$ cat src/rtl/mips_mem_pkg.sv
// Shared definitions for the data-memory access unit.
//   DATA_W    : data word width (fixed at 32; byte lanes derive from it)
//   size_e    : request size encodings SZ_BYTE / SZ_HALF / SZ_WORD
//   state_e   : access FSM states IDLE / RD / WR / DONE
//   norm_size : maps the reserved size code 2'b11 onto SZ_WORD
package mips_mem_pkg;

  localparam int unsigned DATA_W = 32;

  typedef enum logic [1:0] {
    SZ_BYTE = 2'b00,
    SZ_HALF = 2'b01,
    SZ_WORD = 2'b10
  } size_e;

  typedef enum logic [1:0] {
    IDLE,
    RD,
    WR,
    DONE
  } state_e;

  function automatic size_e norm_size(input logic [1:0] s);
    return (s == 2'b11) ? SZ_WORD : size_e'(s);
  endfunction

endpackage

$ cat src/rtl/mem_lane_align.sv
// Combinational big-endian byte-lane helper, shared by the load path and the
// read-modify-write store path.
//   word      in  : memory word (fresh read data or the captured RMW word)
//   wdata     in  : store data, LSBs used for byte/half
//   size      in  : access size
//   offset    in  : byte offset within the word (0 selects bits [31:24])
//   sign_ext  in  : sign-extend the extracted lane
//   load_data out : right-justified, sign/zero-extended lane
//   merged    out : word with the selected lane(s) replaced by wdata
module mem_lane_align
  import mips_mem_pkg::*;
(
  input  logic [DATA_W-1:0] word,
  input  logic [DATA_W-1:0] wdata,
  input  size_e             size,
  input  logic [1:0]        offset,
  input  logic              sign_ext,
  output logic [DATA_W-1:0] load_data,
  output logic [DATA_W-1:0] merged
);

  logic [4:0]        sh;
  logic [DATA_W-1:0] lane;
  logic [DATA_W-1:0] mask;

  always_comb begin
    sh        = '0;
    mask      = '1;
    lane      = '0;
    load_data = word;
    merged    = wdata;
    // Big-endian: lane shift is (3 - offset) bytes, i.e. the inverted offset.
    unique case (size)
      SZ_BYTE: sh = {~offset, 3'b000};
      SZ_HALF: sh = {~offset[1], 4'b0000};
      default: sh = '0;
    endcase
    lane = word >> sh;
    unique case (size)
      SZ_BYTE: begin
        mask      = {{(DATA_W-8){1'b0}}, 8'hFF};
        load_data = {{(DATA_W-8){sign_ext & lane[7]}}, lane[7:0]};
      end
      SZ_HALF: begin
        mask      = {{(DATA_W-16){1'b0}}, 16'hFFFF};
        load_data = {{(DATA_W-16){sign_ext & lane[15]}}, lane[15:0]};
      end
      default: begin
        mask      = '1;
        load_data = word;
      end
    endcase
    merged = (word & ~(mask << sh)) | ((wdata & mask) << sh);
  end

endmodule

$ cat src/rtl/mem_access_unit.sv
// Data-memory initiator: one load/store at a time, sub-word stores done as
// read-modify-write against a word-indexed memory with combinational read.
// Optional build macro: LSU_ALIGN_CHECK_EN (misaligned half/word accesses are
// rejected with resp_err instead of being forced aligned).
//   clk, reset                 : clock, synchronous active-high reset
//   req_valid/req_ready        : request handshake (ready only in IDLE)
//   req_write/size/signed/addr/wdata : request fields
//   resp_done/resp_rdata/resp_err    : completion pulse, load result, misalign flag
//   address/write_Data/memRead/memWrite/read_Data : memory interface
module mem_access_unit #(
  parameter int unsigned ADDR_W = 6,
  parameter int unsigned DATA_W = 32
) (
  input  logic              clk,
  input  logic              reset,
  input  logic              req_valid,
  output logic              req_ready,
  input  logic              req_write,
  input  logic [1:0]        req_size,
  input  logic              req_signed,
  input  logic [31:0]       req_addr,
  input  logic [DATA_W-1:0] req_wdata,
  output logic              resp_done,
  output logic [DATA_W-1:0] resp_rdata,
  output logic              resp_err,
  output logic [31:0]       address,
  output logic [DATA_W-1:0] write_Data,
  output logic              memRead,
  output logic              memWrite,
  input  logic [DATA_W-1:0] read_Data
);

  import mips_mem_pkg::*;

  state_e            state_q, state_d;
  logic              write_q, signed_q;
  size_e             size_q;
  logic [ADDR_W+1:0] addr_q;
  logic [DATA_W-1:0] wdata_q, word_q, rdata_q;

  size_e             req_size_n;
  logic              accept;
  logic              misalign;
  logic [ADDR_W+1:0] addr_in;
  logic [DATA_W-1:0] lane_word, load_data, merged;

  // Upper address bits are intentionally discarded: the index wraps.
  logic unused_addr_hi;
  assign unused_addr_hi = ^req_addr[31:ADDR_W+2];

  assign req_size_n = norm_size(req_size);
  assign accept     = (state_q == IDLE) && req_valid;

  always_comb begin
    misalign = 1'b0;
    addr_in  = req_addr[ADDR_W+1:0];
`ifdef LSU_ALIGN_CHECK_EN
    misalign = ((req_size_n == SZ_HALF) && req_addr[0]) ||
               ((req_size_n == SZ_WORD) && (req_addr[1:0] != 2'b00));
`else
    if (req_size_n == SZ_HALF) addr_in[0]   = 1'b0;
    if (req_size_n == SZ_WORD) addr_in[1:0] = 2'b00;
`endif
  end

  always_comb begin
    state_d = state_q;
    unique case (state_q)
      IDLE: begin
        if (req_valid) begin
          if (misalign)                               state_d = DONE;
          else if (req_write && req_size_n == SZ_WORD) state_d = WR;
          else                                        state_d = RD;
        end
      end
      RD:      state_d = write_q ? WR : DONE;
      WR:      state_d = DONE;
      DONE:    state_d = IDLE;
      default: state_d = IDLE;
    endcase
  end

`ifdef LSU_ALIGN_CHECK_EN
  logic err_q;
  always_ff @(posedge clk) begin
    if (reset)       err_q <= 1'b0;
    else if (accept) err_q <= misalign;
  end
  assign resp_err = (state_q == DONE) && err_q;
`else
  assign resp_err = 1'b0;
`endif

  always_ff @(posedge clk) begin
    if (reset) begin
      state_q  <= IDLE;
      write_q  <= 1'b0;
      signed_q <= 1'b0;
      size_q   <= SZ_BYTE;
      addr_q   <= '0;
      wdata_q  <= '0;
      word_q   <= '0;
      rdata_q  <= '0;
    end else begin
      state_q <= state_d;
      if (accept) begin
        write_q  <= req_write;
        signed_q <= req_signed;
        size_q   <= req_size_n;
        addr_q   <= addr_in;
        wdata_q  <= req_wdata;
      end
      if (state_q == RD) begin
        word_q <= read_Data;
        if (!write_q) rdata_q <= load_data;
      end
    end
  end

  // Load extraction works on live read data; the RMW merge uses the captured word.
  assign lane_word = (state_q == RD) ? read_Data : word_q;

  mem_lane_align u_align (
    .word      (lane_word),
    .wdata     (wdata_q),
    .size      (size_q),
    .offset    (addr_q[1:0]),
    .sign_ext  (signed_q),
    .load_data (load_data),
    .merged    (merged)
  );

  assign req_ready  = (state_q == IDLE);
  assign resp_done  = (state_q == DONE);
  assign resp_rdata = rdata_q;
  assign memRead    = (state_q == RD);
  assign memWrite   = (state_q == WR);
  assign address    = {{(32-ADDR_W){1'b0}}, addr_q[ADDR_W+1:2]};
  assign write_Data = (state_q != WR)      ? '0 :
                      (size_q == SZ_WORD)  ? wdata_q : merged;

endmodule
$ cat config.mk
export PLATFORM = ihp-sg13g2
export DESIGN_NAME = mem_access_unit
export DESIGN_NICKNAME = d
export VERILOG_FILES = /design/src/rtl/mips_mem_pkg.sv /design/src/rtl/mem_lane_align.sv /design/src/rtl/mem_access_unit.sv
export SDC_FILE = /design/constraint.sdc
export NUM_CORES = 1
export LEC_CHECK = 0
export BUFFER_PORTS_ARGS = -buffer_cell sg13g2_buf_2
export CAP_MARGIN = 20
export CORE_ASPECT_RATIO = 1.4
export CORE_MARGIN = 17
export CORE_UTILIZATION = 57
export DETAILED_ROUTE_END_ITERATION = 8
export PLACE_DENSITY_LB_ADDON = 0.3
export SYNTH_ARGS = -nofsm -noshare
export SYNTH_HDL_FRONTEND = slang
export SYNTH_SLANG_ARGS = --single-unit
$ cat constraint.sdc
create_clock -name clk -period 2.6 [get_ports clk]
set_clock_uncertainty 0.05 [all_clocks]
set_input_delay 0.52 -clock clk [delete_from_list [all_inputs] [get_ports clk]]
set_output_delay 0.52 -clock clk [all_outputs]
set_load 0.1 [all_outputs]
Word level (Yosys, flattened, before mapping):

Cells that the tools add are included.

* register bits after elaboration: 110
* latch bits: 0
* memory bits (writable): 0
* bits in read-only memories: 0
* input port bits: 103
* output and inout bits: 101
* word-level logic and storage cells: 48
* memories kept: 0

* add/sub/neg operators: 0
* multiply operators: 0
* div/mod/pow operators: 0
* $lt $le $gt $ge: 0
* eq/ne operators: 10
* shifts and indexed selects: 3
* muxes and demuxes: 13
* bitwise operators: 9
* reduce and logical (&&, ||, !) cells: 5

Operators by type and width (number)
* 32-bit one-hot mux with 2 select lines: 2
* 32-bit two-way mux: 3
* 32-bit AND: 2
* 32-bit by 5-bit left shift with 32-bit output: 2
* 32-bit inverter: 1
* 32-bit bitwise OR: 1
* 32-bit by 5-bit >> shifter with 16-bit output: 1
* 2-bit equality test (second input constant): 5
* 5-bit one-hot mux with 2 select lines: 1
* 2-bit two-way mux: 4
* 2-bit one-hot mux with 4 select lines: 1
* 2-bit by 1-bit equality test with 1-bit output (second input constant): 3
* 2-bit zero test: 2
* 2-bit inequality test (second input constant): 2
* 1-bit AND: 2
* 1-bit logical AND: 2
* 1-bit two-way mux: 2
* 1-bit inverter: 2
* 2-bit inverter: 1
* 2-bit AND reduction: 1

Logic depth before layout (Yosys ltp):

Gate-level depths: netlist of the first run.

* word-level depth: 8
* mapped depth: 9
* depth with buffers taken out: 6

Modules after synthesis:

A second synthesis of the first run with hierarchy kept.

* cells, all modules: 822
* area, all modules: 12916.4 um^2

Modules (own cells, without submodules)
* mem_access_unit: times used 1, cells each 613, area an instance 10343.9 um^2, sequential area each 5388.8 um^2
* mem_lane_align: times used 1, cells each 209, area an instance 2572.5 um^2, sequential area each 0.0 um^2

Least setup slack after synthesis of the first run:

No wires, ideal clock.

* path kind: register -> output
* start: reg size_q[1]
* end: out write_Data[1]
* arrival: 1.672 ns
* data required time: 2.030 ns
* slack: 0.358 ns
* stages on the path, launching flop included: 8
* path buffers: 3
* path through: dfrbpq_1 -> buf_4 -> nor2_2 -> buf_2 -> or2_1 -> buf_1 -> nor2_1 -> nor3_1

* cells in the longest elaborated chain, start to end: 8
* elaborated cells between the ends (all ways): 13
* classes of those cells: eq/ne: 2; shift: 2; mux: 4; bitwise: 4; reduce/logical: 1

RTL lines
* from (decl): line mem_access_unit.sv:37 `size_e size_q;`
* from (signal assigned): line mem_access_unit.sv:109 `size_q <= req_size_n;`
* 2-bit by 1-bit equality test with 1-bit output or 2-bit zero test (tied branches): line mem_lane_align.sv:33, mem_lane_align.sv:39
* 32-bit one-hot mux with 2 select lines or 5-bit one-hot mux with 2 select lines (tied branches): line mem_lane_align.sv:39, mem_lane_align.sv:33
* 32-bit by 5-bit left shift with 32-bit output: line mem_lane_align.sv:53 `merged = (word & ~(mask << sh)) | ((wdata & mask) << sh);`
* 32-bit inverter: line mem_lane_align.sv:53
* 32-bit AND: line mem_lane_align.sv:53
* 32-bit bitwise OR: line mem_lane_align.sv:53
* 32-bit two-way mux *: line mem_access_unit.sv:140 `(size_q == SZ_WORD) ? wdata_q : merged;`
* 32-bit two-way mux *: line mem_access_unit.sv:139 `assign write_Data = (state_q != WR) ? '0 :`
* to (decl): line mem_access_unit.sv:27 `output logic [DATA_W-1:0] write_Data,`

Mark *: on every way between the ends. The rest lies on a longest branch, timed or not.

Worst setup path after layout of the first run:

* start: reg state_q[1]
* end: out write_Data[12]

* cells in the longest elaborated chain, start to end: 6
* elaborated cells between the ends (all ways): 7
* classes of those cells: eq/ne: 2; mux: 3; bitwise: 2

RTL lines
* from (decl): line mem_access_unit.sv:35 `state_e state_q, state_d;`
* from (signal assigned): line mem_access_unit.sv:105 `state_q <= state_d;`
* 2-bit by 1-bit equality test with 1-bit output: line mem_access_unit.sv:121 `assign lane_word = (state_q == RD) ? read_Data : word_q;`
* 32-bit two-way mux
* 32-bit AND: line mem_lane_align.sv:53
* 32-bit bitwise OR: line mem_lane_align.sv:53
* 32-bit two-way mux: line mem_access_unit.sv:140
* 32-bit two-way mux *: line mem_access_unit.sv:139

Marked as above.

==> results.cfg, run 1 <==
[logic_synthesis]
synth_top_area_cell = dfrbpq_1
synth.area.top_cells = dfrbpq_1 (49%), nand2_1 (9.3%), a21oi_1 (6.2%)
syn_inst = 709
synth_cell_types = 31
ys.flop_type = dfrbpq_1
ys_seq_area_share_pct = 48.81
yosys_warnings = 1
ys_seq_elements = 110
netlist_area_mm2 = 0.01104
avgSynthCellArea_um2 = 15.57
yosysTopAreaCellShare_pct = 48.81

[timing]
finalSetupTns_ps = 0
fin_ws_ps = 128.7
period_share_pct = 95.05
fin_crit_ps = 2471
fmax_mhz = 404.6
setup-violations-final = 0
max_slew_margin_pct = 85.04
slew_viol_final = 0
rsz0062_at_grt = no
final-hold-violation-count = 0
drv_fanout = 1
tightest_slew_ps = 375.0

[grt]
gr-total-overflow = 0
antenna_found_initial = 0
grt_first_pass_wirelength_mm = 40.69
grt_max_degree = 17
grt_use_total_pct = 12.10
grt_pass1_vias = 5747

[placed_design]
place_area_mm2 = 0.01309
gp_congestion = 0.5905
place.detailed.hpwl_mm = 22.29
dpl.cell_count = 970
port_buffers = 152
place_ws_ps = 461.2

[finish]
synthToLayoutAreaGrowth_pct = 25.42
final_cell_mix = buf_2 (154), nand2_1 (141), dfrbpq_1 (110), tiehi (110), a21oi_1 (76)
n_antenna_cell = 0
final_cells = 989
design_area_mm2 = 0.01385
mostFrequentLayoutCell = buf_2
layout-drive-gt1-share_pct = 18.10
final_net_count = 1092

[clock_network]
htreeDepth = 4
clock_latency_ps = 300
cts_setup_buffers = 0
cts-root-to-sink-buffers = 2
cts-resized-gates = 0
cts_tree = built
cts_made_buffers = 17
ctsHoldBuffers = 0
cts_sinks = 110
clk_pin_slew_ps = 30
cts_root_buf = buf_8

[pwr]
p_total_mw = 4.922
total_leakage_power_nw = 402.2
power.density_mw_per_mm2 = 355.4
irDropWorstVdd_uv = 6000

[setup_path]
startpoint = state_q[1]$_SDFFE_PP0P_
r2r_cells = 7
critPathCaptureType = output pin
crit_fanout = 8
slowest_stage = mux2_1
regToRegEndpoint = resp_rdata[12]$_SDFFE_PP0P_
worstPathCellList = nand2b_1 > buf_1 > buf_1 > mux2_1 > a22oi_1 > a21oi_1 > buf_2
cp_top_family = buffers and inverters
reg2reg_slack_ps = 850
cp-start-kind = flip-flop
max_stage_delay_ps = 280
crit_end = write_Data[12]
rr_startpoint = state_q[1]$_SDFFE_PP0P_
criticalPathCategory = reg -> out
path_depth = 7
worst_path_most_repeated_cell = buf_1
arrival_ps = 1900
required_ps = 2030
path_buf_inv = 3

[detailed_routing]
wl_mm = 27.12
firstDrtPassIters = 5
drc = 0
vias_per_cell = 5.959
vias = 5893
wl_per_cell_um = 27.42
initialDrtViolationCount = 585
ant_nets = 0

[run_status]
violations = max-fanout violations
status = finished, violations left

[floorplanning]
core_mm2 = 0.01904
fp-row-count = 43
dieWidth_um = 151.6
ios = 204
die_h_um = 198.7
initial_core_util_pct = 58.01
nWellTaps = 0
die_area_mm2 = 0.03013

[flow_run]
cap_violations = 0

[min_path]
hold_path.startpoint = resp_rdata[21]$_SDFFE_PP0P_
hp-class = reg -> reg
[metal layers]
| layer | track usage, % | up-vias | routed length, um |
|---|---|---|---|
| Metal1 | - | 2914 | - |
| Metal2 | 33.55 | 2608 | 13990 |
| Metal3 | 16.02 | 366 | 10460 |
| Metal4 | 1.415 | 5 | 2652 |
| Metal5 | 0 | - | 15 |
[synth_stat cells (all sizes together) (5+ instances only)]
cell type,count
buf,93
a21o,9
nor3,24
nor2b,33
o21ai,25
dfrbpq,110
inv,23
nand2,141
nor2,30
and2,18
mux2,31
and3,5
nand2b,5
a22oi,50
a21oi,76
a221oi,23
[cell families (layout without fill, tap and decap cells)]
logic type | count (synthesis) | in the layout | share of synthesized area [%]
AND/OR/NAND/NOR | 265 | 265 | 19.54
multiplexers | 33 | 33 | 5.785
AO/OA/AOI/OAI | 183 | 183 | 17.29
flip-flops | 110 | 110 | 48.81
buffers and inverters | 116 | 261 | 8.447
other | 2 | 137 | 0.1315
[report_power, final]
| group | internal [mW] | switching, mW |
|---|---|---|
| clock | 0.923 | 0.473 |
| sequential | 2.47 | 0.0565 |
| combinational | 0.272 | 0.726 |
| total | 3.67 | 1.26 |
[sequential cells by signal, indices dropped and copies added, names as in the netlist]
signal / count
state_q: 2
size_q: 2
signed_q: 1
addr_q: 8
word_q: 32
wdata_q: 32
resp_rdata: 32
write_q: 1
[cell type report]
class                      instances  area (um^2)
sequential                       110         5389
fill                             895         5187
multi-input combinational        481         4707
timing repair buffer             219         1869
tie                              137        994.3
clock buffer                      17        749.3
inverter                          23        130.6
clock inverter                     2        10.89
[through the flow]
stage / hold WS (ps) / util (%)
finish: 247.8 / 72.75
global route: 264.5 / 72.75
CTS: 249.9 / 72.75
detailed placement: 240.9 / 68.76
global placement: 237.0 / 68.76
floorplan: 225.5 / -
[tightest hold or removal path, stage by stage, from the launching register on]
cell,delay [ps]
dfrbpq_1,170
nand2_1,30
a22oi_1,50
[worst min-delay path by stage]
stage | depth (start not counted) | endpoint
final | 2 | resp_rdata[21]$_SDFFE_PP0P_
after global routing | 2 | resp_rdata[21]$_SDFFE_PP0P_
after CTS | 2 | resp_rdata[28]$_SDFFE_PP0P_
after detailed placement | 2 | resp_rdata[28]$_SDFFE_PP0P_
after global placement | 2 | addr_q[2]$_SDFFE_PP0P_
after floorplan | 2 | addr_q[2]$_SDFFE_PP0P_
Power figures use the tool's default switching activity.
==> run 2: changes to the inputs <==
--- a/config.mk
+++ b/config.mk
@@ -5,6 +5,7 @@
 export SDC_FILE = /design/constraint.sdc
 export NUM_CORES = 1
 export LEC_CHECK = 0
+export ABC_AREA = 1
 export BUFFER_PORTS_ARGS = -buffer_cell sg13g2_buf_2
 export CAP_MARGIN = 20
 export CORE_ASPECT_RATIO = 1.4
==> run 2 against run 1 <==
Compared with the run above:
- the flow still finishes with violations (max-fanout violations)
- wire length down 0.78%
- synthesized area grew 1.1%
- combinational power is 21% higher
- via count up 1.5%
- worst hold slack got worse by 13 ps
- final cell count increased by 10%
- critical path depth unchanged
- sequential power up 3%
- design area increased by 2.2%
- fmax is 1.8% higher
- register-to-register slack got worse by 290 ps
- total power up 5.4%
- critical path type unchanged
- largest power group unchanged
==> results.cfg, run 2 <==
[finish]
synthToLayoutAreaGrowth_pct = 26.69
mostFrequentLayoutCell = buf_2
layout-drive-gt1-share_pct = 17.67
final_net_count = 1195
fill_cells = 936
final_cell_mix = buf_2 (152), a21oi_1 (142), dfrbpq_1 (110), tiehi (110), inv_1 (99)
n_antenna_cell = 0
final_util_pct = 74.02

[clock_network]
htreeDepth = 4
clk_pin_slew_ps = 30
clock_latency_ps = 300
cts_tree = built
cts_setup_buffers = 0
cts_made_buffers = 17
ctsHoldBuffers = 0
cts_root_buf = buf_8
cts-resized-gates = 0
cts_sinks = 110
cts-root-to-sink-buffers = 2

[setup_path]
criticalPathCategory = reg -> out
path_buf_inv = 3
cp-start-kind = flip-flop
worstPathCellList = nand2_2 > buf_1 > buf_1 > o21ai_1 > nand2_1 > a21oi_1 > buf_2
critPathCaptureType = output pin
worst_path_most_repeated_cell = buf_1
slowest_stage = buf_2
crit_fanout = 8
arrival_ps = 1860
cp_top_family = buffers and inverters
required_ps = 2030
max_stage_delay_ps = 260

[floorplanning]
die_h_um = 199.6
initial_core_util_pct = 58.42
dieWidth_um = 152.3
die_area_mm2 = 0.03040
ios = 204
fp-row-count = 43
nWellTaps = 0
core_mm2 = 0.01911

[logic_synthesis]
ys_seq_area_share_pct = 48.26
synth_common_cells = a21oi_1 (142), dfrbpq_1 (110), inv_1 (97)
synth_top_area_cell = dfrbpq_1
synth_cell_types = 27
synth.area.top_cells = dfrbpq_1 (48%), a21oi_1 (12%), o21ai_1 (6.9%)
synth_xor_area_share_pct = 0
yosys_warnings = 1
synth_comb_area_leader = compound AO/OA/AOI/OAI gates
syn_inst = 794
yosys.area_share.simple_pct = 16.85
synth_compound_area_share_pct = 21.94
yosysTopAreaCellShare_pct = 48.26
yosysMostFrequentCell = a21oi_1
netlist_area_mm2 = 0.01117
ys.flop_type = dfrbpq_1
muxShareOfSynthArea_pct = 1.462
ys_seq_elements = 110
avgSynthCellArea_um2 = 14.07

[timing]
fmax_mhz = 412.1
fin_crit_ps = 2427
drv_fanout = 1
rsz0062_at_grt = no
tightest_slew_ps = 480.4
slew_viol_final = 0
finalSetupTns_ps = 0
setup-violations-final = 0
max_slew_margin_pct = 80.84
final-hold-violation-count = 0
period_share_pct = 93.34

[placed_design]
place.detailed.hpwl_mm = 22.01
gp_congestion = 0.6028
port_buffers = 152

[grt]
grt_max_degree = 17
grt_use_total_pct = 11.98
grt_pass1_vias = 5753
antenna_found_initial = 0
grt_first_pass_wirelength_mm = 40.20
gr-total-overflow = 0

[min_path]
hp-class = reg -> reg

[detailed_routing]
vias = 5984
wl_mm = 26.91
drc = 0
wl_per_cell_um = 24.64
firstDrtPassIters = 5
ant_nets = 0
vias_per_cell = 5.480
initialDrtViolationCount = 484

[pwr]
irDropWorstVdd_uv = 13480
total_leakage_power_nw = 386.6
power.density_mw_per_mm2 = 366.6

[run_status]
violations = max-fanout violations
status = finished, violations left

[flow_run]
cap_violations = 0
-- run 2: cell types whose count changed after synthesis, sizes merged, moves of 20 or more --
cell and change:
nand3 +20, nand2 -51, a221oi -20, a22oi -24, a21oi +67, o21ai +60, inv +77, mux2 -22
nor3 -22
-- run 2: logic make-up after synthesis --
group,after synthesis
AO/OA/AOI/OAI,261
AND/OR/NAND/NOR,225
buffers and inverters,187
flip-flops,110
multiplexers,9
other,2
-- run 2: worst reg2reg max path: cells and delay by family, from the launching register on --
family	cells	stage delay (ps)
AO/OA/AOI/OAI	1	310
AND/OR/NAND/NOR	7	580
flip-flops	1	270
buffers and inverters	4	680
-- run 2: per-stage QoR --
stage          cells  cell area [um^2]  setup WS [ps]  total power, mW  hold WS [ps]
6_report        1092             14150          173.2            5.187         234.9
2_1_floorplan    929             12150          94.49            3.501         213.9
5_1_grt         1092             14150          5.195            5.358         251.2
3_3_place_gp    1073             13390          552.5            3.780         224.9
3_5_place_dp    1073             13390          516.9            3.799         227.9
4_1_cts         1092             14150          153.9            5.187         236.9
-- run 2: final timing paths --
kind	startpoint	to	slack, ps	cells after the start
max reg2reg	size_q[1]$_SDFFE_PP0P_	resp_rdata[29]$_SDFFE_PP0P_	560	12
max	state_q[0]$_SDFFE_PP0P_	write_Data[3]	170	7
min reg2reg	addr_q[2]$_SDFFE_PP0P_	addr_q[2]$_SDFFE_PP0P_	230	2
min	addr_q[2]$_SDFFE_PP0P_	addr_q[2]$_SDFFE_PP0P_	230	2
-- run 2: cell type report --
class,count,area (um^2),area share [%]
Sequential cell,110,5389,38.09
Multi-Input combinational cell,495,4496,31.78
Timing Repair Buffer,231,1952,13.80
Tie cell,137,994.3,7.027
Clock buffer,17,749.3,5.296
Inverter,100,557.0,3.937
Clock inverter,2,10.89,0.07694
-- run 2: metal layers --
layer	track usage (%)	share of wire (%)	wire length (um)	up-vias
Metal4	0.1072	6.0	1606	8
Metal1	-	-	-	3116
Metal3	17.02	41	10970	233
Metal5	0	0.074	20	-
Metal2	32.96	53	14310	2627
-- run 2: power breakdown --
part           internal, mW  switching, mW  total (mW)
registers              2.53         0.0675        2.60
logic                 0.295          0.912        1.21
clock network         0.923          0.460        1.38
total                  3.75           1.44        5.19
